$ cat config.mk
export PLATFORM = ihp-sg13g2
export DESIGN_NAME = weight_update_writer_flat
export DESIGN_NICKNAME = d
export VERILOG_FILES = /design/src/rtl/weight_update_writer_if.sv /design/src/rtl/weight_update_writer.sv /design/src/flat_wrapper.sv
export SDC_FILE = /design/constraint.sdc
export NUM_CORES = 1
export LEC_CHECK = 0
export BUFFER_PORTS_ARGS = -buffer_cell sg13g2_buf_2
export CORE_ASPECT_RATIO = 0.9
export CORE_UTILIZATION = 58
export DETAILED_ROUTE_END_ITERATION = 10
export GPL_TIMING_DRIVEN = 0
export PLACE_DENSITY = 0.8
export SLEW_MARGIN = 40
export SYNTH_ARGS = -nofsm -noshare
export SYNTH_HDL_FRONTEND = slang
export SYNTH_SLANG_ARGS = --single-unit
$ cat constraint.sdc
create_clock -name clk_i -period 5.15 [get_ports clk_i]
set_input_delay 0.2575 -clock clk_i [delete_from_list [all_inputs] [get_ports clk_i]]
set_output_delay 0.2575 -clock clk_i [all_outputs]
set_load 0.01 [all_outputs]
$ cat src/rtl/weight_update_writer_if.sv
// Handshake and RAM-port bundle for weight_update_writer.
// master: the controller/RAM side; slave: the update engine itself.
interface weight_update_writer_if;
    logic         start;
    logic         layer;
    logic [53:0]  delta_flat;
    logic [53:0]  act_flat;
    logic [255:0] mem_rdata;
    logic [3:0]   mem_addr;
    logic [255:0] mem_wdata;
    logic         mem_we;
    logic         busy;
    logic         done;

    modport master (
        output start, layer, delta_flat, act_flat, mem_rdata,
        input  mem_addr, mem_wdata, mem_we, busy, done
    );

    modport slave (
        input  start, layer, delta_flat, act_flat, mem_rdata,
        output mem_addr, mem_wdata, mem_we, busy, done
    );
endinterface

$ cat src/rtl/weight_update_writer.sv
// weight_update_writer: read one 256-bit weight word, apply
// w_new = sat(w - ((delta*act) >>> LR_SHIFT)) to every weight of the
// selected layer (one weight per cycle), then write the word back.
// Optional build macro WU_ROUND_EN: round half up instead of truncating
// the shifted product toward -inf.
module weight_update_writer #(
    parameter int         WWIDTH   = 8,
    parameter int         LR_SHIFT = 4,
    parameter logic [3:0] L1_ADDR  = 4'd0,
    parameter logic [3:0] L2_ADDR  = 4'd1
) (
    input  logic                 clk_i,
    input  logic                 rst_ni,
    weight_update_writer_if.slave bus_if
);

    typedef enum logic [2:0] {
        S_IDLE, S_RD_WAIT, S_CAPTURE, S_UPDATE, S_WRITE, S_DONE
    } state_t;

    localparam logic signed [18:0] SAT_MAX = 19'((1 << (WWIDTH - 1)) - 1);
    localparam logic signed [18:0] SAT_MIN = -SAT_MAX - 19'sd1;

    state_t            state_q, state_d;
    logic              layer_q;
    logic [3:0]        addr_q;
    logic [255:0]      word_q;
    logic [4:0]        cnt_q;
    logic [2:0]        k_q;   // delta index
    logic [2:0]        j_q;   // activation index
    logic signed [8:0] delta_q [6];
    logic signed [8:0] act_q   [6];
    logic signed [8:0] delta_in [6];
    logic signed [8:0] act_in   [6];

    logic signed [8:0]        d_sel, a_sel;
    logic signed [17:0]       prod;
    logic signed [18:0]       shifted;
    logic signed [WWIDTH-1:0] w_cur;
    logic signed [18:0]       diff;
    logic [WWIDTH-1:0]        w_new;
    logic                     last_weight;
    logic [2:0]               j_last;

    for (genvar gi = 0; gi < 6; gi++) begin : g_unpack
        assign delta_in[gi] = bus_if.delta_flat[9*gi +: 9];
        assign act_in[gi]   = bus_if.act_flat[9*gi +: 9];
    end

    // State register
    always_ff @(posedge clk_i or negedge rst_ni) begin
        if (!rst_ni) state_q <= S_IDLE;
        else         state_q <= state_d;
    end

    // Next-state logic; start only matters in IDLE
    always_comb begin
        state_d = state_q;
        case (state_q)
            S_IDLE:    if (bus_if.start) state_d = S_RD_WAIT;
            S_RD_WAIT: state_d = S_CAPTURE;
            S_CAPTURE: state_d = S_UPDATE;
            S_UPDATE:  if (last_weight) state_d = S_WRITE;
            S_WRITE:   state_d = S_DONE;
            S_DONE:    state_d = S_IDLE;
            default:   state_d = S_IDLE;
        endcase
    end

    // Outputs decoded from state; write data only presented during WRITE
    always_comb begin
        bus_if.mem_addr  = addr_q;
        bus_if.mem_we    = (state_q == S_WRITE);
        bus_if.mem_wdata = (state_q == S_WRITE) ? word_q : '0;
        bus_if.busy      = (state_q == S_RD_WAIT) || (state_q == S_CAPTURE) ||
                           (state_q == S_UPDATE)  || (state_q == S_WRITE);
        bus_if.done      = (state_q == S_DONE);
    end

    // Per-weight arithmetic: product, learning-rate shift, subtract, saturate
    always_comb begin
        d_sel = delta_q[k_q];
        a_sel = act_q[j_q];
        prod  = $signed({{9{d_sel[8]}}, d_sel}) * $signed({{9{a_sel[8]}}, a_sel});
`ifdef WU_ROUND_EN
        shifted = ($signed({prod[17], prod}) + (19'sd1 <<< (LR_SHIFT - 1))) >>> LR_SHIFT;
`else
        shifted = $signed({prod[17], prod}) >>> LR_SHIFT;
`endif
        w_cur = word_q[cnt_q*WWIDTH +: WWIDTH];
        diff  = $signed({{(19-WWIDTH){w_cur[WWIDTH-1]}}, w_cur}) - shifted;
        if (diff > SAT_MAX)      w_new = SAT_MAX[WWIDTH-1:0];
        else if (diff < SAT_MIN) w_new = SAT_MIN[WWIDTH-1:0];
        else                     w_new = diff[WWIDTH-1:0];
        // Layer 1 walks 6 deltas x 4 inputs, layer 2 walks 2 deltas x 6 hidden
        j_last      = layer_q ? 3'd5 : 3'd3;
        last_weight = layer_q ? (cnt_q == 5'd11) : (cnt_q == 5'd23);
    end

    // Datapath registers: operand latch, word capture and in-place update
    always_ff @(posedge clk_i or negedge rst_ni) begin
        if (!rst_ni) begin
            layer_q <= 1'b0;
            addr_q  <= 4'd0;
            word_q  <= '0;
            cnt_q   <= 5'd0;
            k_q     <= 3'd0;
            j_q     <= 3'd0;
            for (int i = 0; i < 6; i++) begin
                delta_q[i] <= '0;
                act_q[i]   <= '0;
            end
        end else begin
            case (state_q)
                S_IDLE: begin
                    if (bus_if.start) begin
                        layer_q <= bus_if.layer;
                        addr_q  <= bus_if.layer ? L2_ADDR : L1_ADDR;
                        for (int i = 0; i < 6; i++) begin
                            delta_q[i] <= delta_in[i];
                            act_q[i]   <= act_in[i];
                        end
                    end
                end
                S_CAPTURE: begin
                    word_q <= bus_if.mem_rdata;
                    cnt_q  <= 5'd0;
                    k_q    <= 3'd0;
                    j_q    <= 3'd0;
                end
                S_UPDATE: begin
                    word_q[cnt_q*WWIDTH +: WWIDTH] <= w_new;
                    cnt_q <= cnt_q + 5'd1;
                    if (j_q == j_last) begin
                        j_q <= 3'd0;
                        k_q <= k_q + 3'd1;
                    end else begin
                        j_q <= j_q + 3'd1;
                    end
                end
                default: ;
            endcase
        end
    end

endmodule

$ cat src/flat_wrapper.sv
// flat-port wrapper written by rule: the top's interface ports become plain ports
module weight_update_writer_flat 
#(
    parameter int         WWIDTH   = 8,
    parameter int         LR_SHIFT = 4,
    parameter logic [3:0] L1_ADDR  = 4'd0,
    parameter logic [3:0] L2_ADDR  = 4'd1
)
  (clk_i, rst_ni, bus_if_start, bus_if_layer, bus_if_delta_flat, bus_if_act_flat, bus_if_mem_rdata, bus_if_mem_addr, bus_if_mem_wdata, bus_if_mem_we, bus_if_busy, bus_if_done);
  weight_update_writer_if bus_if_i ();
  input  logic clk_i;
  input  logic rst_ni;
  input wire logic [$bits(bus_if_i.start)-1:0] bus_if_start;
  input wire logic [$bits(bus_if_i.layer)-1:0] bus_if_layer;
  input wire logic [$bits(bus_if_i.delta_flat)-1:0] bus_if_delta_flat;
  input wire logic [$bits(bus_if_i.act_flat)-1:0] bus_if_act_flat;
  input wire logic [$bits(bus_if_i.mem_rdata)-1:0] bus_if_mem_rdata;
  output wire logic [$bits(bus_if_i.mem_addr)-1:0] bus_if_mem_addr;
  output wire logic [$bits(bus_if_i.mem_wdata)-1:0] bus_if_mem_wdata;
  output wire logic [$bits(bus_if_i.mem_we)-1:0] bus_if_mem_we;
  output wire logic [$bits(bus_if_i.busy)-1:0] bus_if_busy;
  output wire logic [$bits(bus_if_i.done)-1:0] bus_if_done;
  assign bus_if_i.start = bus_if_start;
  assign bus_if_i.layer = bus_if_layer;
  assign bus_if_i.delta_flat = bus_if_delta_flat;
  assign bus_if_i.act_flat = bus_if_act_flat;
  assign bus_if_i.mem_rdata = bus_if_mem_rdata;
  assign bus_if_mem_addr = bus_if_i.mem_addr;
  assign bus_if_mem_wdata = bus_if_i.mem_wdata;
  assign bus_if_mem_we = bus_if_i.mem_we;
  assign bus_if_busy = bus_if_i.busy;
  assign bus_if_done = bus_if_i.done;
  weight_update_writer #(.WWIDTH(WWIDTH), .LR_SHIFT(LR_SHIFT), .L1_ADDR(L1_ADDR), .L2_ADDR(L2_ADDR)) u_core (.clk_i(clk_i), .rst_ni(rst_ni), .bus_if(bus_if_i));
endmodule
* After elaboration in Yosys (flattened, before gate mapping)
Cells that the tools add are included.
** Cells by class
- $add $sub $neg :: 5
- Multiply operators :: 1
- Div/mod/pow operators :: 0
- Order comparisons :: 4
- Eq/ne operators :: 11
- Shifts and indexed selects :: 3
- Muxes and demuxes :: 22
- Bitwise logic cells :: 2
- Reduce and logical (&&, ||, !) cells :: 8
** Operators by type and width (count)
- 256-bit one-hot mux with 2 select lines :: 1
- 256-bit bitwise mux :: 1
- 256-bit 2-to-1 mux :: 1
- 8-bit by 34-bit variable shift with 256-bit output, first input constant :: 1
- 256-bit by 9-bit indexed part select with 8-bit output :: 1
- 8-bit by 34-bit indexed part select with 256-bit output :: 1
- 9-bit binary-select mux with 3-bit select :: 2
- 9-bit 2-to-1 mux :: 4
- 8-bit negation with 34-bit output :: 1
- 19-bit by 8-bit > comparator with 1-bit output, second input constant :: 1
- 19-bit by 8-bit less-than comparator with 1-bit output, second input constant :: 1
- 9-bit by 9-bit multiplier with 18-bit output :: 1
- 8-bit 2-to-1 mux :: 2
- 3-bit 2-to-1 mux :: 5
- 3-bit one-hot mux with 5 select lines :: 1
- 8-bit by 14-bit subtractor with 15-bit output :: 1
- 3-bit one-hot mux with 2 select lines :: 2
- 5-bit one-hot mux with 2 select lines :: 1
- 4-bit greater-or-equal comparator, second input constant :: 2
- 3-bit NOT with 4-bit output :: 2
- 3-bit by 1-bit adder with 3-bit output, second input constant :: 2
- 3-bit by 2-bit equality test with 1-bit output, second input constant :: 2
- 3-bit equality test, second input constant :: 2
- 2-bit AND reduction :: 3
- other kinds (11) :: 15
** Word-level totals
- Register bits after elaboration :: 383
- Latch bits :: 0
- Bits in writable memories :: 0
- Bits in read-only memories :: 0
- Input port bits :: 368
- Output and inout port bits :: 263
- Memories :: 0

* Depth between registers and ports, before layout
Gate-level depths: netlist of the first run.
- Depth in word-level cells :: 12
- Mapped depth :: 41
- Mapped depth without buffers :: 24

* Worst setup path after synthesis of the first run
OpenSTA, ideal clock, no wires.
- Path type :: register -> register
- From :: reg u_core.j_q[2]
- To :: reg u_core.word_q[86]
- Arrival time :: 4.230 ns
- Data required time :: 5.021 ns
- Setup slack :: 0.791 ns
- Stages on the path, launching flop included :: 39
- Path through :: dfrbpq_1 > buf_16 > nor2b_1 > buf_2 > and3_1 > a221oi_1 > buf_2 > buf_8 > or4_1 > mux2_1 > and3_1 > xnor2_1 > nand4_1 > buf_2 > a21o_1 > buf_4 > a221oi_1 > a221oi_1 > [... 3 more ...] > xnor2_1 > a221oi_1 > buf_4 > o21ai_1 > buf_2 > and4_1 > buf_4 > nand3_1 > nand3_1 > nand3_1 > o21ai_1 > buf_8 > nand3_1 > buf_4 > nand2b_2 > buf_8 > buf_16 > o21ai_1
** Between the ends
- Word-level cells in the longest chain between the ends :: 12
- Elaborated cells between the ends (all ways) :: 13
- Those cells by class :: 1 x add/sub; 1 x mul; 2 x order compare; 1 x shift; 7 x mux; 1 x bitwise
** RTL lines
- start: declaration :: line weight_update_writer.sv:30 : logic [2:0] j_q;
- start signal: assignment :: line weight_update_writer.sv:138 : j_q <= j_q + 3'd1;
- 3-bit NOT with 4-bit output (not written as such) * :: line weight_update_writer.sv:83 : a_sel = act_q[j_q];
- 9-bit binary-select mux with 3-bit select * :: line weight_update_writer.sv:83
- 9-bit 2-to-1 mux (not written as such) * (2 in a row) :: line weight_update_writer.sv:83
- 9-bit by 9-bit multiplier with 18-bit output * :: line weight_update_writer.sv:84 : prod = $signed({{9{d_sel[8]}}, d_sel}) * $signed({{9{a_sel[8]}}, a_sel});
- 8-bit by 14-bit subtractor with 15-bit output * :: line weight_update_writer.sv:91 : diff = $signed({{(19-WWIDTH){w_cur[WWIDTH-1]}}, w_cur}) - shifted;
- 19-bit by 8-bit less-than comparator with 1-bit output :: line weight_update_writer.sv:93 : else if (diff < SAT_MIN) w_new = SAT_MIN[WWIDTH-1:0];
- 8-bit 2-to-1 mux :: line weight_update_writer.sv:93
- 8-bit 2-to-1 mux * :: line weight_update_writer.sv:92 : if (diff > SAT_MAX) w_new = SAT_MAX[WWIDTH-1:0];
- 8-bit by 34-bit indexed part select with 256-bit output * :: line weight_update_writer.sv:132 : word_q[cnt_q*WWIDTH +: WWIDTH] <= w_new;
- 256-bit bitwise mux * :: line weight_update_writer.sv:132
- 256-bit one-hot mux with 2 select lines * :: line weight_update_writer.sv:114 : case (state_q)
- end signal: assignment :: line weight_update_writer.sv:126 : word_q <= bus_if.mem_rdata;
- end signal: indexed assignment :: line weight_update_writer.sv:132
- end: declaration :: line weight_update_writer.sv:27 : logic [255:0] word_q;
Mark *: on every way between the ends. The rest lies on a longest branch, timed or not. The select of a mux whose other input is x is not followed.
A chain may end at the register's enable or synchronous reset.

* Worst setup path after layout of the first run
- From :: reg u_core.j_q[1]
- To :: reg u_core.word_q[86]
Same word-level chain as after synthesis.

==> metrics.md, run 1 <==
| Metric | Value |
|---|---|
| Status | finished, violations left |
| Failing checks | fanout limit, setup timing |
| I/O Buffers | around 630 |
| Pins over their fanout limit | 1 |
| Area leader, netlist | dfrbpq_1 |
| Antenna cells | 0 |
| Hold Path Stages | 3 |
| GR Util All Layers | 20.8% |
| Max Clock Skew | between 0.01 and 0.015 ns |
| #FFs+latches synth | ~380 |
| Synth area leaders | dfrbpq_1 (36%), mux4_1 (6.2%), mux2_1 (6.0%), o21ai_1 (5.5%), and2_1 (5.4%) |
| H-tree depth | 3 |
| Max-slew headroom | about four fifths |
| DR iter-0 viols | 3942 |
| Synthesized area per cell | ~15 sq um |
| Req. time, crit path | between 5 and 6 ns |
| Critical path class | reg -> reg |
| Total grt overflow | 0 |
| Via count | 33300 |
| Clock buffer count from CTS | 57 |
| Area of the core | between 80000 and 90000 sq um |
| Crit path buf inv count | 19 |
| Die Wd | roughly 350 um |
| Hold Violations, Final | 0 |
| Max-Cap Viols | 0 |
| Area grow syn2layout | 29.6% |
| DP HPWL | 149 mm |
| Clock-pin slew on the worst setup and hold paths | approximately 0.03 ns |
| Seq/Total Area, Yosys | between 30% and 40% |
| Die Area | between 100000 and 150000 sq um |
| Critical Path Slowest Stage Cell | a221oi_1 |
| CTS Buffer Depth | 3 |
| Max Freq | 0.186 GHz |
| Main combinational cell family by area after synthesis | simple AND/OR/NAND/NOR gates |
| Nets@finish | 4948 |
| Setup_tns | -20.62 ns |
| Worst Tran Pin Value | roughly 0.54 ns |
| Setup ws final | -0.227 ns |
| CTS tree | done |
| Worst Hold Class | in -> reg |
| # setup viols final | about 170 |
| Path depth of the worst reg2reg path | between 40 and 50 |
| Critical Path Start Type | flop |
| First-pass GRT wire length | around 260 mm |
| Peak fanout along the critical path | 8 |
| Root Driver | buf_16 |
| Simple-gate portion of the synthesized area | a little over a fifth |
| Largest net degree at the start of global routing | 11 |
| Delay-heaviest family, CP | buffers and inverters |
| DRT Wirelength | 193 mm |
| Fraction of layout cells with a size suffix above 1 | 23.2% |
| Clk sink count | 379 |
| Residual DRC | 0 |
| Synth Cell Area | about 50000 sq um |
| CP arrival | between 5 and 6 ns |
| DR vias/cell | between 7 and 8 |
| Synth top area share | between 30% and 40% |
| Commonest cells in the netlist | dfrbpq_1 (379), o21ai_1 (309), and2_1 (304) |
| Tmin final | between 5 and 6 ns |
| Xor/xnor share of the synthesized area | approximately 4.4% |
| Most frequent cell after synthesis | dfrbpq_1 |
| Compound-gate portion of the synthesized area | between 10% and 20% |
| Number of global-route vias before repair | 30100 |
| Most used DFF post-synth | dfrbpq_1 |
| Synth cell types | about 40 |
| RSZ-0062 raised after global routing | yes |
| Post-synthesis mux area share | 12.2% |
| Core Rows | 74 |
| Clk Latency, worst-skew pair | around 0.29 ns |
| Final ANT Viol Nets | 0 |
| # Taps | 0 |
| Initial antenna violation count | 0 |
| Slew Limit Fails | 0 |
| Initial Util | between 50 and 60% |
| Warnings, synthesis | 1 |
| Crit path capture type | flop |
| Number of placed I/O pins | between 600 and 700 |
| Die Y | around 320 um |
| Routability congestion estimate from global placement | ~0.65 |
| Final period util | 104% |
| Routed wire per std cell | around 42 um |
| First-pass iteration count of the detailed router | 6 |
| Crit path depth | 42 |
| Cell count after synthesis | 3352 |
| Largest stage delay, worst path | 0.26 ns |
[what timing repair did]
item	CTS	global route
setup endpoints to repair	256	250
cloned	0	0
setup buffers	149	128
hold endpoints to repair	0	0
hold buffers	0	0
pin swaps	109	195
gates resized for setup	219	195
[cells by family (layout without fill, tap and decap cells)]
logic type / count (synthesis) / in the layout
xor gates and xnor gates: 156 / 156
AOI/OAI and AO/OA: 877 / 877
buffers and inverters: 536 / 1762
other: 1 / 3
DFF: 379 / 379
and+or+nand+nor: 1151 / 1151
muxes: 252 / 252
[cell type report]
type	count	area (sq um)
buffer	378	4120
timing repair buffer	1181	12000
multi-input combinational	2436	28300
inverter	144	786
sequential	379	18600
fill	3680	21100
tie	3	21.8
clock buffer	57	2590
clock inverter	2	16.3
[through the flow]
step                      hold WS [ns]  setup slack (ns)  std cells  util, %  area (sq um)
after floorplan                  0.271             0.791       3354        -         51300
after global placement           0.284            -0.951       3981     65.1         57000
after detailed placement         0.290             -2.63       4268     67.5         59100
after CTS                       0.0998          -0.00418       4471     72.9         63800
after global routing            0.0824            -0.585       4580     75.9         66400
final                            0.151            -0.227       4580     75.9         66400
[routing by layer]
| metal | GRT usage [%] | part of all wire [%] | vias to the layer above | wire length [um] |
|---|---|---|---|---|
| Metal3 | 34.6 | 44 | 3059 | 84900 |
| Metal1 | - | - | 14500 | - |
| Metal2 | 44.6 | 40 | 15400 | 76600 |
| Metal4 | 3.92 | 14 | 325 | 26500 |
| Metal5 | 1.20 | 2.6 | - | 5020 |
[worst register-to-register path: cells and delay by family, from the launching register on]
family	cells	stage delay, ns
AND/OR/NAND/NOR	8	0.80
buffers and inverters	19	2.04
multiplexers	1	0.17
XOR/XNOR	4	0.68
AO/OA/AOI/OAI	10	1.35
flip-flops	1	0.18
[registers in the layout, indices dropped and copies added, names as in the netlist]
| signal | count |
|---|---|
| u_core.layer_q | 1 |
| u_core.k_q | 3 |
| u_core.delta_q | 54 |
| u_core.word_q | 256 |
| u_core.j_q | 3 |
| u_core.cnt_q | 5 |
| u_core.act_q | 54 |
| u_core.state_q | 3 |
[layout by cell type (no fill, tap or decap), types with 20 or more instances in the layout]
cell type  count
a21o_1        63
a21oi_1      272
a21oi_2       31
a221oi_1      45
a22oi_1      156
and2_1       304
and3_1       156
buf_1        667
buf_16       110
buf_2        720
buf_4         54
buf_8         65
dfrbpq_1     372
inv_1        144
mux2_1       166
mux4_1        83
nand2_1      186
nand2_2       25
nand2b_1      80
nand3_1       64
nor2_1       134
nor2b_1       20
nor3_1        34
nor4_1        21
o21ai_1      309
or2_1         32
xnor2_1      122
xor2_1        34
[path summary, 6_finish.rpt]
| kind | from | to | slack (ns) |
|---|---|---|---|
| hold / removal | bus_if_start | u_core.state_q[0] | 0.15 |
| setup / recovery | u_core.j_q[1] | u_core.word_q[86] | -0.23 |
| min in group asynchronous | rst_ni | u_core.word_q[0] | 0.57 |
| max in group asynchronous | rst_ni | u_core.act_q[31] | 3.42 |
| hold reg to reg | u_core.word_q[23] | u_core.word_q[23] | 0.31 |
| setup reg to reg | u_core.j_q[1] | u_core.word_q[86] | -0.23 |
Power of run 1 is not shown: default switching activity piles up to over one toggle a cycle in this logic, so the estimate is an artifact.
==> run 2, diff against run 1 <==
Settings changed: CORE_UTILIZATION 58 to 62, PLACE_DENSITY 0.8 to 0.89.
Clock period 5.15 ns to 6.2 ns, I/O delays scaled along.
==> metrics.md, run 2 (synthesis results as in run 1) <==
| Metric | Value |
|---|---|
| Status | finished, violations left |
| Failing checks | setup timing |
| Worst Hold Launch | bus_if_delta_flat[30] |
| Antenna cells | 0 |
| Routability congestion estimate from global placement | between 0.6 and 0.7 |
| Routed wire per std cell | between 40 and 50 um |
| Largest stage delay, worst path | between 0.3 and 0.4 ns |
| Critical path class | reg -> reg |
| Final ANT Viol Nets | 0 |
| Clk sink count | ~380 |
| Crit path capture type | flop |
| CP arrival | roughly 6.5 ns |
| Routed Metal2 length | roughly 70 mm |
| DR vias/cell | about 7.4 |
| Reg2reg setup slack | -0.13 ns |
| Most flop-heavy register | u_core.word_q |
| Top routing layer used | Metal5 |
| Metal4 routed WL | 27.3 mm |
| Hold Path End | u_core.delta_q[21] |
| Worst Tran Pin Value | 0.698 ns |
| Placed cell area | a little under 60000 sq um |
| Via count | between 30000 and 40000 |
| Area of the core | about 81000 sq um |
| Area grow syn2layout | 21.2% |
| Metal3 wire length | 81.3 mm |
| Worst Hold Class | in -> reg |
| CP Launch Point | u_core.cnt_q[1] |
| Initial antenna violation count | 0 |
| Delay-heaviest family, CP | buffers and inverters |
| Max-slew headroom | around 72% |
| CTS Buffer Depth | 3 |
| Critical Path Start Type | flop |
| Die Y | 308 um |
| Max Freq | between 0.15 and 0.2 GHz |
| Hold_buf cts | 0 |
| Post-Route Utilization | 76.6% |
| Total grt overflow | 0 |
| Most frequent cells in the layout | buf_2 (722), buf_1 (523), dfrbpq_1 (379), o21ai_1 (309), and2_1 (304) |
| Clock-pin slew on the worst setup and hold paths | ~0.030 ns |
| Root Driver | buf_16 |
| Hold Violations, Final | 0 |
| I/O Buffers | between 600 and 700 |
| First-pass GRT wire length | roughly 260 mm |
| Pins over their fanout limit | 0 |
| H-tree depth | 3 |
| CTS tree | done |
| Slew Limit Fails | 0 |
| Setup ws final | -0.128 ns |
| Clk Latency, worst-skew pair | ~0.29 ns |
| Flip-flop count of the largest register after layout | 256 |
| Crit Reg-Reg Endpoint | u_core.word_q[240] |
| # Taps | 0 |
| Crit path top cell by count | buf_2 |
| Max-Cap Viols | 0 |
| Fraction of layout cells with a size suffix above 1 | between 20% and 30% |
| GR Util All Layers | 22.2% |
| Initial Util | 63.2% |
| Die Wd | approximately 340 um |
| Tmin final | around 6.3 ns |
| Nets@finish | 4722 |
| Pre-CTS setup slack | -1.41 ns |
| DP HPWL | between 150 and 200 mm |
| Number of global-route vias before repair | roughly 30000 |
| Number of placed I/O pins | 631 |
| Biggest regs | u_core.word_q: 256 flops, u_core.act_q: 54 flops, u_core.delta_q: 54 flops |
| Max Clock Skew | about 0.012 ns |
| Clock buffer count from CTS | 57 |
| Post-route cell area | between 60000 and 70000 sq um |
| Final period util | 102% |
| Residual DRC | 0 |
| Critical Path Slowest Stage Cell | buf_2 |
| Peak fanout along the critical path | 8 |
| DRT Wirelength | 186 mm |
| Die Area | approximately 100000 sq um |
| Worst r2r src | u_core.cnt_q[1] |
| Most common cell after layout, fill and taps aside | buf_2 |
| FILL cells | between 3000 and 4000 |
| Hold Path Stages | 2 |
| First-pass iteration count of the detailed router | 6 |
| Core Rows | a little over 70 |
| # setup viols final | 64 |
| Req. time, crit path | roughly 6.3 ns |
| Largest net degree at the start of global routing | 11 |
| Crit path buf inv count | 18 |
| DR iter-0 viols | around 4000 |
| Path depth of the worst reg2reg path | 34 |
## run 2: changes by cell type in the layout (fill, tap and decap cells not counted), sizes merged
cell  delta
buf    -225
inv      -2
## run 2: final cells by class
cell class / count / area (sq um) / share of cell area (%)
timing repair buffer: 941 / 8140 / 13.1
tie: 3 / 21.8 / 0.0350
inverter: 144 / 786 / 1.26
clock buffer: 58 / 2630 / 4.23
multi-input combinational: 2436 / 28100 / 45.2
buffer: 392 / 3910 / 6.29
sequential: 379 / 18600 / 29.9
## run 2: what timing repair did
| action | CTS | global route |
|---|---|---|
| setup buffers | 4 | 18 |
| resized for setup | 36 | 44 |
| setup endpoints to repair | 249 | 133 |
| pin swaps | 2 | 21 |
## run 2: worst max path at each step
stage / to / slack (ns) / depth (start not counted)
after floorplan: u_core.word_q[86] / 1.84 / 38
after global placement: u_core.word_q[185] / 0.17 / 26
after detailed placement: u_core.word_q[157] / -1.41 / 32
after CTS: u_core.word_q[157] / 0.01 / 42
after global routing: u_core.word_q[203] / -0.04 / 34
final: u_core.word_q[240] / -0.13 / 34
## run 2: per-layer routing
metal / global-route usage [%] / up-vias
Metal1: - / 14100
Metal2: 45.9 / 14800
Metal3: 36.2 / 2996
Metal4: 6.11 / 388
Metal5: 1.91 / -
## run 2: metrics by stage
stage,hold WS [ns],TNS [ns],instances
global route,0.149,-0.270,4353
CTS,0.139,0,4334
floorplan,0.271,0,3354
global placement,0.284,0,3981
finish,0.210,-5.01,4353
detailed placement,0.290,-182.36,4272
Power of run 2 is left out for the same reason.
